Note: the PDK is modified. The flow below ran on IHP SG13G2 with a modified .lib file, in which the cells' delays, pin capacitances and power were randomly rescaled. The results are therefore not those of the original IHP SG13G2. The other PDK files (.lef, .gds, wire RC) are unchanged.

### src/rtl/vco_band_cal_pkg.sv
// rtl/vco_band_cal_pkg.sv - shared types and constants for the VCO coarse band calibrator
package vco_band_cal_pkg;

    localparam int TUNE_W = 5;
    localparam logic [TUNE_W-1:0] TUNE_MID = 5'd15;
    localparam logic [TUNE_W-1:0] TUNE_MSB = 5'b10000;

    localparam int DEF_WIN_CYCLES    = 1000;
    localparam int DEF_SETTLE_CYCLES = 64;

    typedef enum logic [2:0] {
        ST_IDLE,
        ST_SETTLE,
        ST_MEASURE,
        ST_DECIDE,
        ST_DONE
    } cal_state_e;

    function automatic logic [TUNE_W-1:0] bit_mask(input logic [2:0] idx);
        return TUNE_W'(1) << idx;
    endfunction

endpackage

### src/rtl/vco_edge_counter.sv
// rtl/vco_edge_counter.sv - saturating counter of VCO edge ticks within a measurement window
module vco_edge_counter #(
    parameter int CNT_W = 16
) (
    input  logic             clk,
    input  logic             rst_n,
    input  logic             clear_i,
    input  logic             enable_i,
    input  logic             tick_i,
    output logic [CNT_W-1:0] count_o
);

    logic [CNT_W-1:0] count_q;

    always_ff @(posedge clk or negedge rst_n) begin
        if (!rst_n) begin
            count_q <= '0;
        end else if (clear_i) begin
            count_q <= '0;
        end else if (enable_i && tick_i && (count_q != '1)) begin
            count_q <= count_q + CNT_W'(1);
        end
    end

    assign count_o = count_q;

endmodule

### src/rtl/vco_band_cal.sv
// rtl/vco_band_cal.sv - binary-search coarse tune calibration of a VCO against a target edge count
module vco_band_cal
    import vco_band_cal_pkg::*;
#(
    parameter int WIN_CYCLES    = DEF_WIN_CYCLES,
    parameter int SETTLE_CYCLES = DEF_SETTLE_CYCLES,
    parameter int CNT_W         = 16,
    parameter int TOL           = 2
) (
    input  logic              clk,
    input  logic              rst_n,
    input  logic              start,
    input  logic              abort,
    input  logic              vco_tick,
    input  logic [CNT_W-1:0]  target_cnt,
    output logic [TUNE_W-1:0] tune,
    output logic              busy,
    output logic              done,
    output logic              cal_fail,
    output logic [CNT_W-1:0]  final_cnt
);

    localparam int CYC_MAX = (WIN_CYCLES > SETTLE_CYCLES) ? WIN_CYCLES : SETTLE_CYCLES;
    localparam int CYC_W   = (CYC_MAX > 2) ? $clog2(CYC_MAX) : 1;
    localparam logic [CYC_W-1:0] SETTLE_LAST = CYC_W'(SETTLE_CYCLES - 1);
    localparam logic [CYC_W-1:0] WIN_LAST    = CYC_W'(WIN_CYCLES - 1);
    localparam logic [CNT_W-1:0] TOL_C       = CNT_W'(TOL);

    cal_state_e        state_q;
    logic [CYC_W-1:0]  cyc_q;
    logic [2:0]        bit_q;
    logic [TUNE_W-1:0] result_q;
    logic [CNT_W-1:0]  target_q;
    logic              verify_q;
    logic [TUNE_W-1:0] tune_q;
    logic              busy_q;
    logic              done_q;
    logic              fail_q;
    logic [CNT_W-1:0]  final_q;

    logic              cnt_clear;
    logic              cnt_en;
    logic [CNT_W-1:0]  meas_cnt;
    logic [TUNE_W-1:0] result_d;
    logic [CNT_W-1:0]  diff_d;
    logic              fail_d;

    // The count is cleared on the last SETTLE cycle so MEASURE starts from zero.
    assign cnt_clear = (state_q == ST_SETTLE) && (cyc_q == SETTLE_LAST);
    assign cnt_en    = (state_q == ST_MEASURE);

    vco_edge_counter #(
        .CNT_W (CNT_W)
    ) u_edge_counter (
        .clk      (clk),
        .rst_n    (rst_n),
        .clear_i  (cnt_clear),
        .enable_i (cnt_en),
        .tick_i   (vco_tick),
        .count_o  (meas_cnt)
    );

    always_comb begin
        result_d = result_q;
        if (meas_cnt <= target_q) begin
            result_d = result_q | bit_mask(bit_q);
        end
        diff_d = (meas_cnt >= target_q) ? (meas_cnt - target_q) : (target_q - meas_cnt);
        fail_d = (diff_d > TOL_C);
    end

    always_ff @(posedge clk or negedge rst_n) begin
        if (!rst_n) begin
            state_q  <= ST_IDLE;
            cyc_q    <= '0;
            bit_q    <= '0;
            result_q <= '0;
            target_q <= '0;
            verify_q <= 1'b0;
            tune_q   <= TUNE_MID;
            busy_q   <= 1'b0;
            done_q   <= 1'b0;
            fail_q   <= 1'b0;
            final_q  <= '0;
        end else if (abort) begin
            state_q  <= ST_IDLE;
            cyc_q    <= '0;
            verify_q <= 1'b0;
            tune_q   <= TUNE_MID;
            busy_q   <= 1'b0;
            done_q   <= 1'b0;
            fail_q   <= 1'b0;
        end else begin
            case (state_q)
                ST_IDLE, ST_DONE: begin
                    if (start) begin
                        state_q  <= ST_SETTLE;
                        cyc_q    <= '0;
                        target_q <= target_cnt;
                        result_q <= '0;
                        bit_q    <= 3'd4;
                        verify_q <= 1'b0;
                        tune_q   <= TUNE_MSB;
                        busy_q   <= 1'b1;
                        done_q   <= 1'b0;
                    end
                end
                ST_SETTLE: begin
                    if (cyc_q == SETTLE_LAST) begin
                        cyc_q   <= '0;
                        state_q <= ST_MEASURE;
                    end else begin
                        cyc_q <= cyc_q + CYC_W'(1);
                    end
                end
                ST_MEASURE: begin
                    if (cyc_q == WIN_LAST) begin
                        cyc_q   <= '0;
                        state_q <= ST_DECIDE;
                    end else begin
                        cyc_q <= cyc_q + CYC_W'(1);
                    end
                end
                ST_DECIDE: begin
                    if (verify_q) begin
                        final_q <= meas_cnt;
                        fail_q  <= fail_d;
                        done_q  <= 1'b1;
                        busy_q  <= 1'b0;
                        state_q <= ST_DONE;
                    end else begin
                        // Keep the trial bit when the VCO is not yet faster than the target.
                        result_q <= result_d;
                        state_q  <= ST_SETTLE;
                        if (bit_q != 3'd0) begin
                            bit_q  <= bit_q - 3'd1;
                            tune_q <= result_d | bit_mask(bit_q - 3'd1);
                        end else begin
                            verify_q <= 1'b1;
                            tune_q   <= result_d;
                        end
                    end
                end
                default: begin
                    state_q <= ST_IDLE;
                end
            endcase
        end
    end

    assign tune      = tune_q;
    assign busy      = busy_q;
    assign done      = done_q;
    assign cal_fail  = fail_q;
    assign final_cnt = final_q;

endmodule

### config.mk
export PLATFORM = ihp-sg13g2
export DESIGN_NAME = vco_band_cal
export DESIGN_NICKNAME = d
export VERILOG_FILES = /design/src/rtl/vco_band_cal_pkg.sv /design/src/rtl/vco_edge_counter.sv /design/src/rtl/vco_band_cal.sv
export SDC_FILE = /design/constraint.sdc
export NUM_CORES = 1
export LEC_CHECK = 0
export BUFFER_PORTS_ARGS = -buffer_cell sg13g2_buf_2
export CORE_ASPECT_RATIO = 0.5
export CORE_MARGIN = 24
export CORE_UTILIZATION = 45
export CTS_CLUSTER_DIAMETER = 200
export DETAILED_ROUTE_END_ITERATION = 12
export LIB_FILES = /design/modified/sg13g2_stdcell_typ_1p20V_25C.lib
export SYNTH_ARGS = -nofsm -noshare
export SYNTH_HDL_FRONTEND = slang
export SYNTH_SLANG_ARGS = --single-unit
### constraint.sdc
create_clock -name clk -period 3.6 [get_ports clk]
set_input_delay 1.08 -clock clk [delete_from_list [all_inputs] [get_ports clk]]
set_output_delay 1.08 -clock clk [all_outputs]
set_load 0.02 [all_outputs]
### ihp-sg13g2_excerpts/config.mk
# From ihp-sg13g2/config.mk (excerpt)
# The design's config.mk overrides what is set with ?=.
export DONT_USE_CELLS += \
sg13g2_lgcp_1 \
sg13g2_sighold \
sg13g2_slgcp_1 \
sg13g2_dfrbp_2
export MIN_ROUTING_LAYER    ?= Metal2
export MAX_ROUTING_LAYER    ?= Metal5
### ihp-sg13g2_excerpts/tech.lef
# From ihp-sg13g2/lef/sg13g2_tech.lef (excerpt)
LAYER Metal2
  TYPE ROUTING ;
  DIRECTION VERTICAL ;
  PITCH 0.48 ;
  WIDTH 0.20 ;
END Metal2
LAYER Metal3
  TYPE ROUTING ;
  DIRECTION HORIZONTAL ;
  PITCH 0.42 ;
  WIDTH 0.20 ;
END Metal3
LAYER Metal4
  TYPE ROUTING ;
  DIRECTION VERTICAL ;
  PITCH 0.48 ;
  WIDTH 0.20 ;
END Metal4
LAYER Metal5
  TYPE ROUTING ;
  DIRECTION HORIZONTAL ;
  PITCH 0.42 ;
  WIDTH 0.20 ;
END Metal5
# From ihp-sg13g2/lef/sg13g2_stdcell.lef (excerpt)
SITE CoreSite
  CLASS CORE ;
  SIZE 0.48 BY 3.78 ;
END CoreSite
### ihp-sg13g2_excerpts/setRC.tcl
# From ihp-sg13g2/setRC.tcl (excerpt)
# kohm/um and pF/um, for estimates until the routed wires are extracted.
set_layer_rc -layer Metal2 -resistance 2.53519E-03 -capacitance 1.69121E-04
set_layer_rc -layer Metal3 -resistance 1.54329E-03 -capacitance 1.82832E-04
set_layer_rc -layer Metal4 -resistance 6.31424E-04 -capacitance 1.66454E-04
set_layer_rc -layer Metal5 -resistance 6.84051E-04 -capacitance 8.57431E-05
set_wire_rc -signal -resistance 2.07259E-03 -capacitance 1.73072E-04
set_wire_rc -clock -resistance 2.48603E-03 -capacitance 1.44812E-04
### ihp-sg13g2_excerpts/modified/cells.lib
/* Modified .lib (not the original IHP SG13G2 values) */
/* Excerpt of the modified library that the flow read. It holds, for a selection of cell families,
   the type with the most instances after synthesis of the first run. It also covers part of the
   worst setup path after layout of the first run. Delay tables are given for some arcs of that
   path, cut to the rows and columns near its slews and loads. Where several tables fit an arc's
   edges, the slowest sets its delay; tables that set no delay on this path are left out. The other
   tables are samples, cut to their first index points. Everything else is left out. */
/* /design/modified/sg13g2_stdcell_typ_1p20V_25C.lib (modified) */
library (sg13g2_stdcell_typ_1p20V_25C) {
  delay_model : table_lookup;
  capacitive_load_unit (1,pf);
  leakage_power_unit : "1pW";
  time_unit : "1ns";
  voltage_unit : "1V";
  nom_voltage : 1.2;
  power_lut_template (POWER_7x7ds1) {
    variable_1 : input_transition_time;
    variable_2 : total_output_net_capacitance;
  }
  lu_table_template (TIMING_DELAY_7x7ds1) {
    variable_1 : input_net_transition;
    variable_2 : total_output_net_capacitance;
  }
  power_lut_template (passive_POWER_7x1ds1) {
    variable_1 : input_transition_time;
  }
  cell (sg13g2_a21oi_1) {
    area : 9.072;
    cell_leakage_power : 186.598;
    pin (Y) {
      direction : "output";
      function : "!((A1*A2)+B1)";
      max_capacitance : 0.3;
    }
    pin (A1) {
      direction : "input";
      capacitance : 0.00283308;
    }
    pin (A2) {
      direction : "input";
      capacitance : 0.00286652;
    }
    pin (B1) {
      direction : "input";
      capacitance : 0.00270559;
    }
  }
  cell (sg13g2_a221oi_1) {
    area : 14.5152;
    pin (Y) {
      direction : "output";
      function : "!((A1*A2)+(B1*B2)+C1)";
      max_capacitance : 0.3;
      timing () {
        related_pin : "B1";
        timing_sense : negative_unate;
        timing_type : combinational;
        when : "(A1 * !A2 * B2 * !C1)";
        cell_rise (TIMING_DELAY_7x7ds1) {
          index_1 ("0.0966, 0.174");
          index_2 ("0.0234, 0.039, 0.0648, 0.108");
          values ( \
            "0.19883, 0.283102, 0.422046, 0.654042", \
            "0.214669, 0.299154, 0.438311, 0.670634" \
          );
        }
      }
    }
    pin (A1) {
      direction : "input";
      capacitance : 0.00278856;
    }
    pin (A2) {
      direction : "input";
      capacitance : 0.00282232;
    }
    pin (B1) {
      direction : "input";
      capacitance : 0.00274906;
    }
    pin (B2) {
      direction : "input";
      capacitance : 0.00283935;
    }
    pin (C1) {
      direction : "input";
      capacitance : 0.00268455;
    }
  }
  cell (sg13g2_and2_1) {
    area : 9.072;
    cell_leakage_power : 119.721;
    pin (X) {
      direction : "output";
      function : "(A*B)";
      max_capacitance : 0.3;
      timing () {
        related_pin : "A";
        timing_sense : positive_unate;
        timing_type : combinational;
        cell_rise (TIMING_DELAY_7x7ds1) {
          index_1 ("0.0186, 0.0966, 0.174");
          index_2 ("0.001, 0.0234, 0.039");
          values ( \
            "0.0384525, 0.0783476, 0.103695", \
            "0.0571226, 0.0975821, 0.122886", \
            "0.0693744, 0.110313, 0.135748" \
          );
        }
      }
    }
    pin (A) {
      direction : "input";
      capacitance : 0.00165266;
    }
    pin (B) {
      direction : "input";
      capacitance : 0.00164848;
    }
  }
  cell (sg13g2_buf_1) {
    area : 7.2576;
    cell_leakage_power : 190.848;
    pin (X) {
      direction : "output";
      function : "A";
      max_capacitance : 0.3;
      timing () {
        related_pin : "A";
        timing_sense : positive_unate;
        timing_type : combinational;
        cell_rise (TIMING_DELAY_7x7ds1) {
          index_1 ("0.3294, 0.6408");
          index_2 ("0.0234, 0.039, 0.0648, 0.108");
          values ( \
            "0.145947, 0.177254, 0.228814, 0.315237", \
            "0.179286, 0.210324, 0.261819, 0.347921" \
          );
        }
      }
    }
    pin (A) {
      direction : "input";
      capacitance : 0.00203705;
    }
  }
  cell (sg13g2_dfrbpq_1) {
    area : 48.9888;
    cell_leakage_power : 857.667;
    pin (Q) {
      direction : "output";
      function : "IQ";
      max_capacitance : 0.3;
      timing () {
        related_pin : "CLK";
        timing_sense : non_unate;
        timing_type : rising_edge;
        cell_rise (TIMING_DELAY_7x7ds1) {
          index_1 ("0.0186, 0.0966");
          index_2 ("0.001, 0.0234, 0.039");
          values ( \
            "0.139118, 0.197185, 0.235736", \
            "0.172556, 0.231135, 0.269789" \
          );
        }
      }
    }
    pin (CLK) {
      direction : "input";
      capacitance : 0.00191108;
      internal_power () {
        rise_power (passive_POWER_7x1ds1) {
          index_1 ("0.0186, 0.0966, 0.174");
          values ( \
            "0.00972118, 0.00938124, 0.00940447" \
          );
        }
      }
    }
    pin (D) {
      direction : "input";
      capacitance : 0.000979538;
    }
    pin (RESET_B) {
      direction : "input";
      capacitance : 0.0035098;
    }
    ff (IQ,IQN) {
      clear : "RESET_B'";
      clocked_on : "CLK";
      next_state : "D";
    }
  }
  cell (sg13g2_inv_1) {
    area : 5.4432;
    cell_leakage_power : 85.0543;
    pin (Y) {
      direction : "output";
      function : "!(A)";
      max_capacitance : 0.3;
      timing () {
        related_pin : "A";
        timing_sense : negative_unate;
        timing_type : combinational;
        cell_rise (TIMING_DELAY_7x7ds1) {
          index_1 ("0.0186, 0.0966");
          index_2 ("0.001, 0.0234");
          values ( \
            "0.0143953, 0.0594278", \
            "0.0278834, 0.0891653" \
          );
        }
      }
    }
    pin (A) {
      direction : "input";
      capacitance : 0.00226529;
    }
  }
  cell (sg13g2_mux2_1) {
    area : 18.144;
    cell_leakage_power : 261.119;
    pin (X) {
      direction : "output";
      function : "(!S*A0)+(S*A1)";
      max_capacitance : 0.3;
      timing () {
        related_pin : "S";
        timing_sense : negative_unate;
        timing_type : combinational;
        when : "(A0 * !A1)";
        cell_fall (TIMING_DELAY_7x7ds1) {
          index_1 ("0.0186, 0.0966, 0.174");
          index_2 ("0.001, 0.0234");
          values ( \
            "0.127518, 0.188309", \
            "0.158233, 0.218957", \
            "0.177805, 0.238421" \
          );
        }
      }
      internal_power () {
        related_pin : "S";
        rise_power (POWER_7x7ds1) {
          index_1 ("0.0186, 0.0966");
          index_2 ("0.001, 0.0234");
          values ( \
            "0.00689835, 0.0071876", \
            "0.00682893, 0.00710351" \
          );
        }
      }
    }
    pin (A0) {
      direction : "input";
      capacitance : 0.00247469;
    }
    pin (A1) {
      direction : "input";
      capacitance : 0.0025673;
    }
    pin (S) {
      direction : "input";
      capacitance : 0.00449478;
    }
  }
  cell (sg13g2_nand2_1) {
    area : 7.2576;
    cell_leakage_power : 99.9321;
    pin (Y) {
      direction : "output";
      function : "!(A*B)";
      max_capacitance : 0.3;
    }
    pin (A) {
      direction : "input";
      capacitance : 0.00199129;
    }
    pin (B) {
      direction : "input";
      capacitance : 0.0020549;
    }
  }
  cell (sg13g2_nand2b_1) {
    area : 9.072;
    pin (Y) {
      direction : "output";
      function : "!(!A_N*B)";
      max_capacitance : 0.3;
      timing () {
        related_pin : "A_N";
        timing_sense : positive_unate;
        timing_type : combinational;
        cell_fall (TIMING_DELAY_7x7ds1) {
          index_1 ("0.0186, 0.0966");
          index_2 ("0.001, 0.0234");
          values ( \
            "0.0557588, 0.141231", \
            "0.0844237, 0.170423" \
          );
        }
      }
    }
    pin (A_N) {
      direction : "input";
      capacitance : 0.0015471;
    }
    pin (B) {
      direction : "input";
      capacitance : 0.00208751;
    }
  }
  cell (sg13g2_nor2_1) {
    area : 7.2576;
    cell_leakage_power : 160.872;
    pin (Y) {
      direction : "output";
      function : "!(A+B)";
      max_capacitance : 0.3;
    }
    pin (A) {
      direction : "input";
      capacitance : 0.00282783;
    }
    pin (B) {
      direction : "input";
      capacitance : 0.00271473;
    }
  }
  cell (sg13g2_nor3_2) {
    area : 16.3296;
    pin (Y) {
      direction : "output";
      function : "!(A+B+C)";
      max_capacitance : 0.6;
      timing () {
        related_pin : "B";
        timing_sense : negative_unate;
        timing_type : combinational;
        cell_fall (TIMING_DELAY_7x7ds1) {
          index_1 ("0.174, 0.3294");
          index_2 ("0.001, 0.0468");
          values ( \
            "0.0524344, 0.124506", \
            "0.0679088, 0.166142" \
          );
        }
      }
    }
    pin (A) {
      direction : "input";
      capacitance : 0.00535651;
    }
    pin (B) {
      direction : "input";
      capacitance : 0.00534917;
    }
    pin (C) {
      direction : "input";
      capacitance : 0.00518182;
    }
  }
  cell (sg13g2_o21ai_1) {
    area : 9.072;
    cell_leakage_power : 154.501;
    pin (Y) {
      direction : "output";
      function : "!((A1+A2)*B1)";
      max_capacitance : 0.3;
      timing () {
        related_pin : "B1";
        timing_sense : negative_unate;
        timing_type : combinational;
        when : "(!A1 * A2)";
        cell_fall (TIMING_DELAY_7x7ds1) {
          index_1 ("0.0186, 0.0966");
          index_2 ("0.0234, 0.039");
          values ( \
            "0.0815237, 0.123295", \
            "0.107188, 0.149588" \
          );
        }
      }
      internal_power () {
        related_pin : "B1";
        rise_power (POWER_7x7ds1) {
          index_1 ("0.0186, 0.0966, 0.174");
          index_2 ("0.001, 0.0234");
          values ( \
            "0.00126008, 0.0016422", \
            "0.00114597, 0.00146658", \
            "0.00125629, 0.00135895" \
          );
        }
      }
    }
    pin (A1) {
      direction : "input";
      capacitance : 0.00286582;
    }
    pin (A2) {
      direction : "input";
      capacitance : 0.00283951;
    }
    pin (B1) {
      direction : "input";
      capacitance : 0.00272819;
    }
  }
  cell (sg13g2_or2_1) {
    area : 9.072;
    cell_leakage_power : 113.746;
    pin (X) {
      direction : "output";
      function : "(A+B)";
      max_capacitance : 0.3;
      timing () {
        related_pin : "A";
        timing_sense : positive_unate;
        timing_type : combinational;
        cell_rise (TIMING_DELAY_7x7ds1) {
          index_1 ("0.0186, 0.0966");
          index_2 ("0.001, 0.0234");
          values ( \
            "0.0377657, 0.0819685", \
            "0.0626654, 0.107219" \
          );
        }
      }
    }
    pin (A) {
      direction : "input";
      capacitance : 0.00190094;
    }
    pin (B) {
      direction : "input";
      capacitance : 0.00176878;
    }
  }
  cell (sg13g2_xor2_1) {
    area : 14.5152;
    cell_leakage_power : 314.189;
    pin (X) {
      direction : "output";
      function : "(A^B)";
      max_capacitance : 0.3;
      timing () {
        related_pin : "A";
        timing_sense : positive_unate;
        timing_type : combinational;
        when : "!B";
        cell_rise (TIMING_DELAY_7x7ds1) {
          index_1 ("0.0966, 0.174");
          index_2 ("0.001, 0.0234");
          values ( \
            "0.0967448, 0.215228", \
            "0.118915, 0.236835" \
          );
        }
      }
    }
    pin (A) {
      direction : "input";
      capacitance : 0.00476857;
    }
    pin (B) {
      direction : "input";
      capacitance : 0.00426256;
    }
  }
}
(results with the modified .lib)
======== Word-level counts from Yosys, hierarchy flattened ========
Index checks and enable logic that the tools add are counted.
operators by class
  add/sub/neg operators ................... 5
  order comparisons ....................... 3
  equality and inequality tests ........... 15
  shift-type cells ........................ 2
  multiplexer cells ....................... 42
  bitwise gates (word level) .............. 3
  reduce and logical (&&, ||, !) cells .... 22
operators with widths
  operator                 number
  $mux W16                 3
  $mux W10                 4
  $mux W5                  7
  $sub A16 B16 Y16         2
  $pmux W10 S3             1
  $mux W3                  8
  $pmux W5 S2              2
  $add A16 B1 Y16 const B  1
  $ge A16 B16 Y1           1
  $gt A16 B2 Y1 const B    1
  $le A16 B16 Y1           1
  $ne A16 B16 Y1 const B   1
  $reduce_and A3 Y1        5
  $mux W1                  12
  $ne A3 B3 Y1 const B     4
  $pmux W3 S4              1
  $add A10 B1 Y10 const B  1
  $eq A10 B10 Y1 const B   1
  $eq A10 B6 Y1 const B    1
  $or A5 B5 Y5             2
  $shl A1 B3 Y5 const A    2
  $reduce_bool A2 Y1       4
  $eq A3 B2 Y1 const B     2
  $ne A2 B2 Y1 const B     3
  other kinds (15)         22
storage, ports and cells
  register bits ........................... 78
  bits of input ports ..................... 21
  output and inout bits ................... 24
  word-level logic and storage cells ...... 104

======== Logic depth before layout (Yosys ltp) ========
Gate-level depths: netlist of the first run.
  depth after elaboration ................. 8
  mapped depth ............................ 16
  depth with buffers taken out ............ 10

======== Modules after synthesis ========
Synthesis of the first run repeated with hierarchy kept, for this count alone.
second synthesis, totals
  cell total of the unflattened synthesis .. 717
  area total of the unflattened synthesis .. 10004.3 µm²
by module, submodules not included
  module            times used  cells an instance  area an instance (µm²)  sequential area each (µm²)
  vco_band_cal      1           616                8355.0                  3037.3
  vco_edge_counter  1           101                1649.3                  783.8

======== Worst setup path after synthesis of the first run ========
No wires, ideal clock.
  kind .................................... input port to flip-flop
  start point ............................. input abort
  end point ............................... register target_q[1]
  library setup time ...................... 107 ps
  arrival time ............................ 1646 ps
  data required time ...................... 3493 ps
  slack ................................... 1846 ps
  stages on the path ...................... 6
  buffers on the path ..................... 3
  cells stage by stage .................... buf_2 > nor2_1 > nor2b_1 > buf_1 > buf_1 > mux2_1
on the way
  longest elaborated chain between the ends .. 2
ends and longest elaborated chain
  element                             RTL line            source
  from (decl)                         vco_band_cal.sv:13  input logic abort,
  $not A1 Y1 (no source line)         --
  $reduce_and A3 Y1 (no source line)  --
  to (signal assigned)                vco_band_cal.sv:99  target_q <= target_cnt;
  to (decl)                           vco_band_cal.sv:33  logic [CNT_W-1:0] target_q;
Every way passes these cells.
A chain may end at the register's enable or synchronous reset.

======== Final worst setup path of the first run ========
  start point ............................. register u_edge_counter.count_q[5] (netlist: u_edge_counter.count_o[5])
  end point ............................... register fail_q (netlist: cal_fail)
on the way
  longest elaborated chain between the ends .. 6
  elaborated cells on any way between the ends .. 8
  those cells by class .................... 2 x add/sub; 2 x order compare; 4 x mux
ends and longest elaborated chain
  element                                             RTL line                source
  from (decl)                                         vco_edge_counter.sv:13  logic [CNT_W-1:0] count_q;
  from (signal assigned)                              vco_edge_counter.sv:21  count_q <= count_q + CNT_W'(1);
  $sub A16 B16 Y16 or $ge A16 B16 Y1 (tied branches)  vco_band_cal.sv:68      diff_d = (meas_cnt >= target_q) ? (meas_cnt - target_q) : (target_q - meas_cnt);
  $mux W16 *                                          vco_band_cal.sv:68
  $gt A16 B2 Y1 *                                     vco_band_cal.sv:69      fail_d = (diff_d > TOL_C);
  $mux W1 *                                           vco_band_cal.sv:125     if (verify_q) begin
  $mux W1 *                                           vco_band_cal.sv:94      case (state_q)
  $mux W1 *                                           vco_band_cal.sv:85      end else if (abort) begin
  to (signal assigned)                                vco_band_cal.sv:127     fail_q <= fail_d;
  to (decl)                                           vco_band_cal.sv:38      logic fail_q;
Every way passes the cells marked *; elsewhere a longest branch is shown, timed or not. The select of a mux whose other input is x is not followed.

======== Use of the excerpt's cells after synthesis of the first run ========
cells by type
  library cell                   number  area of all instances (µm²)
  dfrbpq_1                       78      3821.1
  nor2_1                         61      442.7
  o21ai_1                        60      544.3
  nand2_1                        43      312.1
  mux2_1                         34      616.9
  nand2b_1                       30      272.2
  inv_1                          29      157.9
  a21oi_1                        26      235.9
  buf_1                          26      188.7
  xor2_1                         19      275.8
  a221oi_1                       13      188.7
  or2_1                          8       72.6
  and2_1                         7       63.5
  nor3_2                         2       32.7
  types not in the excerpt (21)  182     2220.4
  total                          618     9445.3

======== Slew, load and delay along the final worst setup path of the first run ========
With extracted wires. A load is pins plus wire; the timer also models wire resistance, so a delay can differ from the table's value at that load.
start of the path
  kind .................................... flip-flop to flip-flop
  launch clock arrival .................... 0.1890 ns
arc by arc
  library cell  timing arc  edge in and out  wire delay to the input (ns)  slew at the input (ns)  fanout  output load (pF)  cell delay (ns)
  dfrbpq_1      CLK->Q      rise->rise       0.0000                        0.0170                  7       0.0316            0.2165
  xor2_1        A->X        rise->rise       0.0004                        0.1189                  4       0.0227            0.2177
  nor3_2        B->Y        rise->fall       0.0003                        0.1887                  5       0.0212            0.0866
  a21oi_1       A1->Y       fall->rise       0.0002                        0.0574                  1       0.0053            0.0524
  o21ai_1       B1->Y       rise->fall       0.0000                        0.0459                  5       0.0244            0.0930
  a221oi_1      B1->Y       fall->rise       0.0004                        0.1012                  8       0.0454            0.3183
  buf_1         A->X        rise->rise       0.0005                        0.3726                  8       0.0410            0.1854
  xor2_1        A->X        rise->rise       0.0009                        0.1247                  1       0.0070            0.1367
  mux2_1        S->X        rise->fall       0.0001                        0.0800                  1       0.0042            0.1604
  nand2b_1      A_N->Y      fall->fall       0.0000                        0.0357                  1       0.0062            0.0817
  nor4_2        C->Y        fall->rise       0.0001                        0.0447                  1       0.0079            0.1086
  a221oi_1      B1->Y       rise->fall       0.0001                        0.1023                  1       0.0031            0.0542
end of the path
  arrival time ............................ 1.9034 ns
  data required time ...................... 3.6804 ns
  slack ................................... 1.7770 ns

(results with the modified .lib)
==> results of run 1 <==
## cells by family after synthesis
kind of cell    count (synthesis)  share of synthesized area, %
simple gates                  255                          23.8
compound gates                127                          13.8
buf+inv                        81                          8.43
flops                          78                          40.5
mux                            40                          7.80
xor+xnor                       37                          5.69
## worst max-delay path: cells and delay by family, from the launching register on
family                    cells  cell delay, ps
AOI/OAI and AO/OA             4             510
xor gates and xnor gates      2             360
and+or+nand+nor               3             280
DFF                           1             220
buffers and inverters         1             190
muxes                         1             160
## cell usage in the layout (no fill, tap or decap), drive strengths merged, types with 8 or more instances in the layout
| master | instances |
|---|---|
| buf | 96 |
| dfrbpq | 78 |
| nor2 | 61 |
| o21ai | 60 |
| nand2 | 45 |
| mux2 | 40 |
| nor2b | 33 |
| nand2b | 30 |
| inv | 29 |
| nor3 | 29 |
| a21oi | 26 |
| xor2 | 19 |
| xnor2 | 18 |
| nand3 | 17 |
| a21o | 16 |
| a221oi | 13 |
| a22oi | 12 |
| or2 | 8 |
## final timing paths
check | slack, ps | startpoint | end | cells past startpoint
setup / recovery | 1780 | u_edge_counter.count_o[5] | cal_fail | 11
hold / removal | 220 | tune[3] | tune[3] | 2
setup reg to reg | 1780 | u_edge_counter.count_o[5] | cal_fail | 11
hold reg to reg | 220 | tune[3] | tune[3] | 2
max in group asynchronous | 1970 | rst_n | final_cnt[3] | 5
min in group asynchronous | 1050 | rst_n | final_cnt[12] | 1
## sequential cells by signal, summed over array words and instances (netlist names)
register	cells
cyc_q	10
state_q	3
target_q	16
result_q	5
done	1
busy	1
u_edge_counter.count_o	16
cal_fail	1
final_cnt	16
verify_q	1
tune	5
bit_q	3
## Yosys cell counts (6+ instances only)
cell / n / area, um^2
sg13g2_xor2_1: 19 / 276
sg13g2_dfrbpq_1: 78 / 3820
sg13g2_nand3_1: 17 / 154
sg13g2_a22oi_1: 12 / 130
sg13g2_or2_1: 8 / 72.6
sg13g2_inv_1: 29 / 158
sg13g2_nand2_1: 43 / 312
sg13g2_nor2_1: 61 / 443
sg13g2_buf_4: 6 / 87.1
sg13g2_nand2b_1: 30 / 272
sg13g2_nand4_1: 7 / 76.2
sg13g2_a21oi_1: 26 / 236
sg13g2_a21o_1: 16 / 203
sg13g2_o21ai_1: 60 / 544
sg13g2_nor3_1: 27 / 245
sg13g2_xnor2_1: 18 / 261
sg13g2_mux2_2: 6 / 120
sg13g2_buf_1: 26 / 189
sg13g2_buf_2: 12 / 109
sg13g2_and2_1: 7 / 63.5
sg13g2_nor2b_1: 33 / 299
sg13g2_a221oi_1: 13 / 189
sg13g2_mux2_1: 34 / 617
## report_power, final
part	internal, mW	switching [mW]
clock	0.551	0.240
combinational	0.409	0.578
sequential	1.22	0.101
## metal layers
metal / track usage, % / vias up
Metal1: - / 2249
Metal2: 15.0 / 1934
Metal3: 10.2 / 73
Metal4: 0 / 0
Metal5: 0 / -
## per-stage QoR
| stage | setup WS [ps] | instances |
|---|---|---|
| after floorplan | 1850 | 618 |
| after detailed placement | 1610 | 643 |
| final | 1780 | 662 |
| after global routing | 1650 | 662 |
| after global placement | 1650 | 643 |
| after CTS | 1790 | 662 |
## cell type report
| cell class | instances | area, um^2 | share of cell area, % |
|---|---|---|---|
| sequential | 78 | 3820 | 37.4 |
| multi-input combinational | 459 | 4830 | 47.3 |
| clock buffer | 19 | 764 | 7.48 |
| inverter | 29 | 158 | 1.55 |
| timing repair buffer | 77 | 639 | 6.26 |
==> results.json, run 1 <==
{
  "placementRows": 26,
  "antennaDiodeCount": 0,
  "max_freq_mhz": 549,
  "leakagePower_nw": 871,
  "tapCellCount": 0,
  "pin_count": 45,
  "skew_ps": 3.72,
  "post_cts.repair.setup_buffers": 0,
  "cts_max_path_buffers": 2,
  "fanout_violations": 1,
  "setup-tns-final_ps": 0,
  "antenna_violations_before_repair": 0,
  "layout.cell_area.non_filler_mm2": 0.0102,
  "drt-initial-drc-count": 303,
  "fin_crit_sh_pct": 50.6,
  "failed_checks": "max-fanout violations",
  "clkSlewWorstSetupHoldPaths_ps": 20,
  "total_number_of_h_tree_levels": 4,
  "cp_cell_sequence": "xor2_1 -> nor3_2 -> a21oi_1 -> o21ai_1 -> a221oi_1 -> buf_1 -> xor2_1 -> mux2_1 -> nand2b_1 -> nor4_2 -> a221oi_1",
  "hold_viol_final": 0,
  "cts-hold-fix-buffers": 0,
  "grt_pass1_wl_um": 27300,
  "outcome": "finished with violations",
  "gp_congestion": 0.469,
  "cp_data_arrival_time_ps": 1900,
  "syn-mean-instance-area_um2": 15.3,
  "synth-seq-cells": 78,
  "fillers": 1149,
  "cp-end-kind": "register",
  "startpoint_type": "register",
  "drv_cap": 0,
  "fp.dieH_um": 150,
  "max-slew-margin-rel_pct": 85.1,
  "final_count_of_pins_violating_max_slew": 0,
  "initial_cell_density_of_the_core_pct": 47.0,
  "cts.root.buffer_cell": "sg13g2_buf_8",
  "fp.coreArea_mm2": 0.0201,
  "final_antenna_net_count": 0,
  "critical_path.max_fanout": 8,
  "vias_in_the_first_global_route": 4390,
  "postSynthNetCount": 639,
  "timing.critical_path.slowest_cell_delay_ps": 320,
  "synth_cell_types": 35,
  "dpl.hpwl_um": 13500,
  "detailroute.via_count": 4256,
  "cell_pwr_density_mw_per_mm2": 304,
  "wirelength_um": 17100,
  "overflow": 0,
  "insertion_delay_ps": 190,
  "critical-path-slowest-cell": "sg13g2_a221oi_1",
  "via_per_inst": 6.43,
  "tritoncts_clock_tree": "built",
  "wire_per_inst_um": 25.9,
  "synth_cells": 618,
  "global_route.usage.total_pct": 6.14,
  "seq_area_frac_synth_pct": 40.5,
  "metal4_length_um": 299,
  "postPlaceCellArea_mm2": 0.00945,
  "setup_repair_after_global_routing_missed_its_margin": "no",
  "post_route_cells_drive_above_1_share_pct": 11.3,
  "area_growth_pct": 8.09,
  "power.total_mw": 3.10,
  "pre_repair_dr_iteration_count": 4,
  "max-vdd-ir-drop_mv": 6.18,
  "finalNetCount": 683,
  "post-route-min-period_ps": 1820,
  "cts_inserted_buffers": 17,
  "wirelength_metal2_um": 8960,
  "synth.yosys.warnings": 1,
  "cts.sink_count": 78,
  "route.detailed.drc": 0,
  "die_footprint_mm2": 0.0380,
  "post_cts_resize_count": 0,
  "ys.flop_type": "sg13g2_dfrbpq_1",
  "hp-class": "register to register",
  "grt_max_degree": 17,
  "die_x_um": 253,
  "synth.cell_area_mm2": 0.00945,
  "final_report_setup_violation_count": 0,
  "detailroute.wirelength.metal3_um": 7880,
  "critical_path_required_ps": 3680,
  "timing.setup.critical_path_class": "register to register",
  "worst_hold_margin_ps": 221,
  "worst-slew-pin-transition_ps": 373,
  "placement.io_buffers": 44,
  "route.top_layer_used": "Metal4",
  "final_util_pct": 50.8
}
Power figures use the tool's default switching activity.
==> inputs of run 2 (changes only) <==
==> constraint.sdc (replaced) <==
create_clock -name clk -period 1.8 [get_ports clk]
set_input_delay 0.54 -clock clk [delete_from_list [all_inputs] [get_ports clk]]
set_output_delay 0.54 -clock clk [all_outputs]
set_load 0.02 [all_outputs]
(results with the modified .lib)
==> results.json, run 2 (synthesis results as in run 1) <==
{
  "placementRows": 26,
  "placedCellCount": 649,
  "grt_max_degree": 17,
  "cts_inserted_buffers": 17,
  "overflow": 0,
  "pin_count": 45,
  "timing.final.ws_setup_ps": 212,
  "final_cell_mix": "sg13g2_dfrbpq_1 (78), sg13g2_nor2_1 (61), sg13g2_o21ai_1 (60), sg13g2_buf_2 (47), sg13g2_nand2_1 (43)",
  "rr_startpoint": "u_edge_counter.count_o[5]",
  "placement.io_buffers": 44,
  "setup-tns-final_ps": 0,
  "ff2ff_path_depth": 12,
  "skew_ps": 3.74,
  "min_path_cells": 2,
  "cp_data_arrival_time_ps": 1670,
  "postPlaceCellArea_mm2": 0.00950,
  "cts.root.buffer_cell": "sg13g2_buf_8",
  "wirelength_um": 17700,
  "worst-slew-pin-transition_ps": 244,
  "post_cts.repair.setup_buffers": 0,
  "final_util_pct": 51.1,
  "die_x_um": 253,
  "cts.sink_count": 78,
  "route.detailed.drc": 0,
  "fp.coreArea_mm2": 0.0201,
  "tapCellCount": 0,
  "cp-end-kind": "register",
  "cts_max_path_buffers": 2,
  "hold_viol_final": 0,
  "global_route.usage.total_pct": 6.34,
  "pre_cts_ws_ps": 212,
  "drt-initial-drc-count": 276,
  "area_growth_pct": 8.68,
  "gp_congestion": 0.470,
  "vias_in_the_first_global_route": 4384,
  "final_common_cell": "sg13g2_dfrbpq_1",
  "leakagePower_nw": 868,
  "critical_path_required_ps": 1880,
  "final_count_of_pins_violating_max_slew": 0,
  "initial_cell_density_of_the_core_pct": 47.0,
  "grt_pass1_wl_um": 28200,
  "fp.dieH_um": 150,
  "setup_repair_after_global_routing_missed_its_margin": "no",
  "clkSlewWorstSetupHoldPaths_ps": 20,
  "final_antenna_net_count": 0,
  "detailroute.via_count": 4378,
  "total_number_of_h_tree_levels": 4,
  "outcome": "finished with violations",
  "hold_end": "tune[3]",
  "dpl.hpwl_um": 13700,
  "die_footprint_mm2": 0.0380,
  "cts-hold-fix-buffers": 0,
  "insertion_delay_ps": 190,
  "fanout_violations": 1,
  "post_cts_resize_count": 0,
  "via_per_inst": 6.55,
  "cell_pwr_density_mw_per_mm2": 609,
  "stdcell_count": 668,
  "critical_path.max_fanout": 7,
  "post_route_cells_drive_above_1_share_pct": 11.8,
  "pre_repair_dr_iteration_count": 4,
  "wire_per_inst_um": 26.4,
  "tritoncts_clock_tree": "built",
  "failed_checks": "max-fanout violations",
  "r2r_end": "cal_fail",
  "layout.cell_area.non_filler_mm2": 0.0103,
  "fin_crit_sh_pct": 88.2,
  "max-slew-margin-rel_pct": 90.3,
  "hp-class": "register to register",
  "post-route-min-period_ps": 1590,
  "final_report_setup_violation_count": 0,
  "timing.setup.critical_path_class": "register to register",
  "max_freq_mhz": 630,
  "startpoint_type": "register",
  "antenna_violations_before_repair": 0,
  "antennaDiodeCount": 0,
  "ff_to_ff_setup_slack_ps": 210,
  "drv_cap": 0,
  "finalNetCount": 689,
  "max-vdd-ir-drop_mv": 6.82,
  "worst_hold_startpoint": "tune[3]"
}
==> run 2: worst max-delay path, cell delays in order (launching register included) <==
cell	delay, ps
sg13g2_dfrbpq_1	210
sg13g2_xor2_1	200
sg13g2_nor3_2	80
sg13g2_a21oi_1	50
sg13g2_o21ai_1	90
sg13g2_a221oi_1	120
sg13g2_buf_1	120
sg13g2_buf_1	120
sg13g2_xor2_1	120
sg13g2_mux2_1	150
sg13g2_nand2b_1	80
sg13g2_nor4_2	90
sg13g2_a221oi_1	40
==> run 2: how the worst max path moves through the flow <==
stage | to | startpoint | depth (start not counted) | slack [ps]
finish | cal_fail | u_edge_counter.count_o[5] | 12 | 210
global route | cal_fail | u_edge_counter.count_o[5] | 12 | 30
CTS | cal_fail | u_edge_counter.count_o[5] | 12 | 200
detailed placement | cal_fail | u_edge_counter.count_o[5] | 12 | 210
global placement | cal_fail | u_edge_counter.count_o[5] | 12 | 280
floorplan | cal_fail | u_edge_counter.count_o[5] | 14 | 510
==> run 2: where the power goes <==
group / switching (mW) / internal (mW)
clock: 0.500 / 1.10
sequential: 0.206 / 2.44
combinational: 1.18 / 0.825
==> run 2: final cells by class <==
type | count | area [um^2]
clock buffer | 19 | 764
fill | 1144 | 9830
inverter | 29 | 158
multi-input combinational | 459 | 4830
sequential | 78 | 3820
timing repair buffer | 83 | 695
==> run 2: routing by layer <==
layer	up-vias	global-route usage, %	wire (um)
Metal1	2263	-	-
Metal2	2018	15.5	8890
Metal3	97	10.5	8230
Metal4	0	0	549
Metal5	-	0	0
==> run 2: through the flow <==
step           hold WS (ps)  power, mW
2_1_floorplan           216       4.23
3_3_place_gp            217       4.58
3_5_place_dp            224       4.61
4_1_cts                 228       6.24
5_1_grt                 238       6.61
6_report                227       6.25
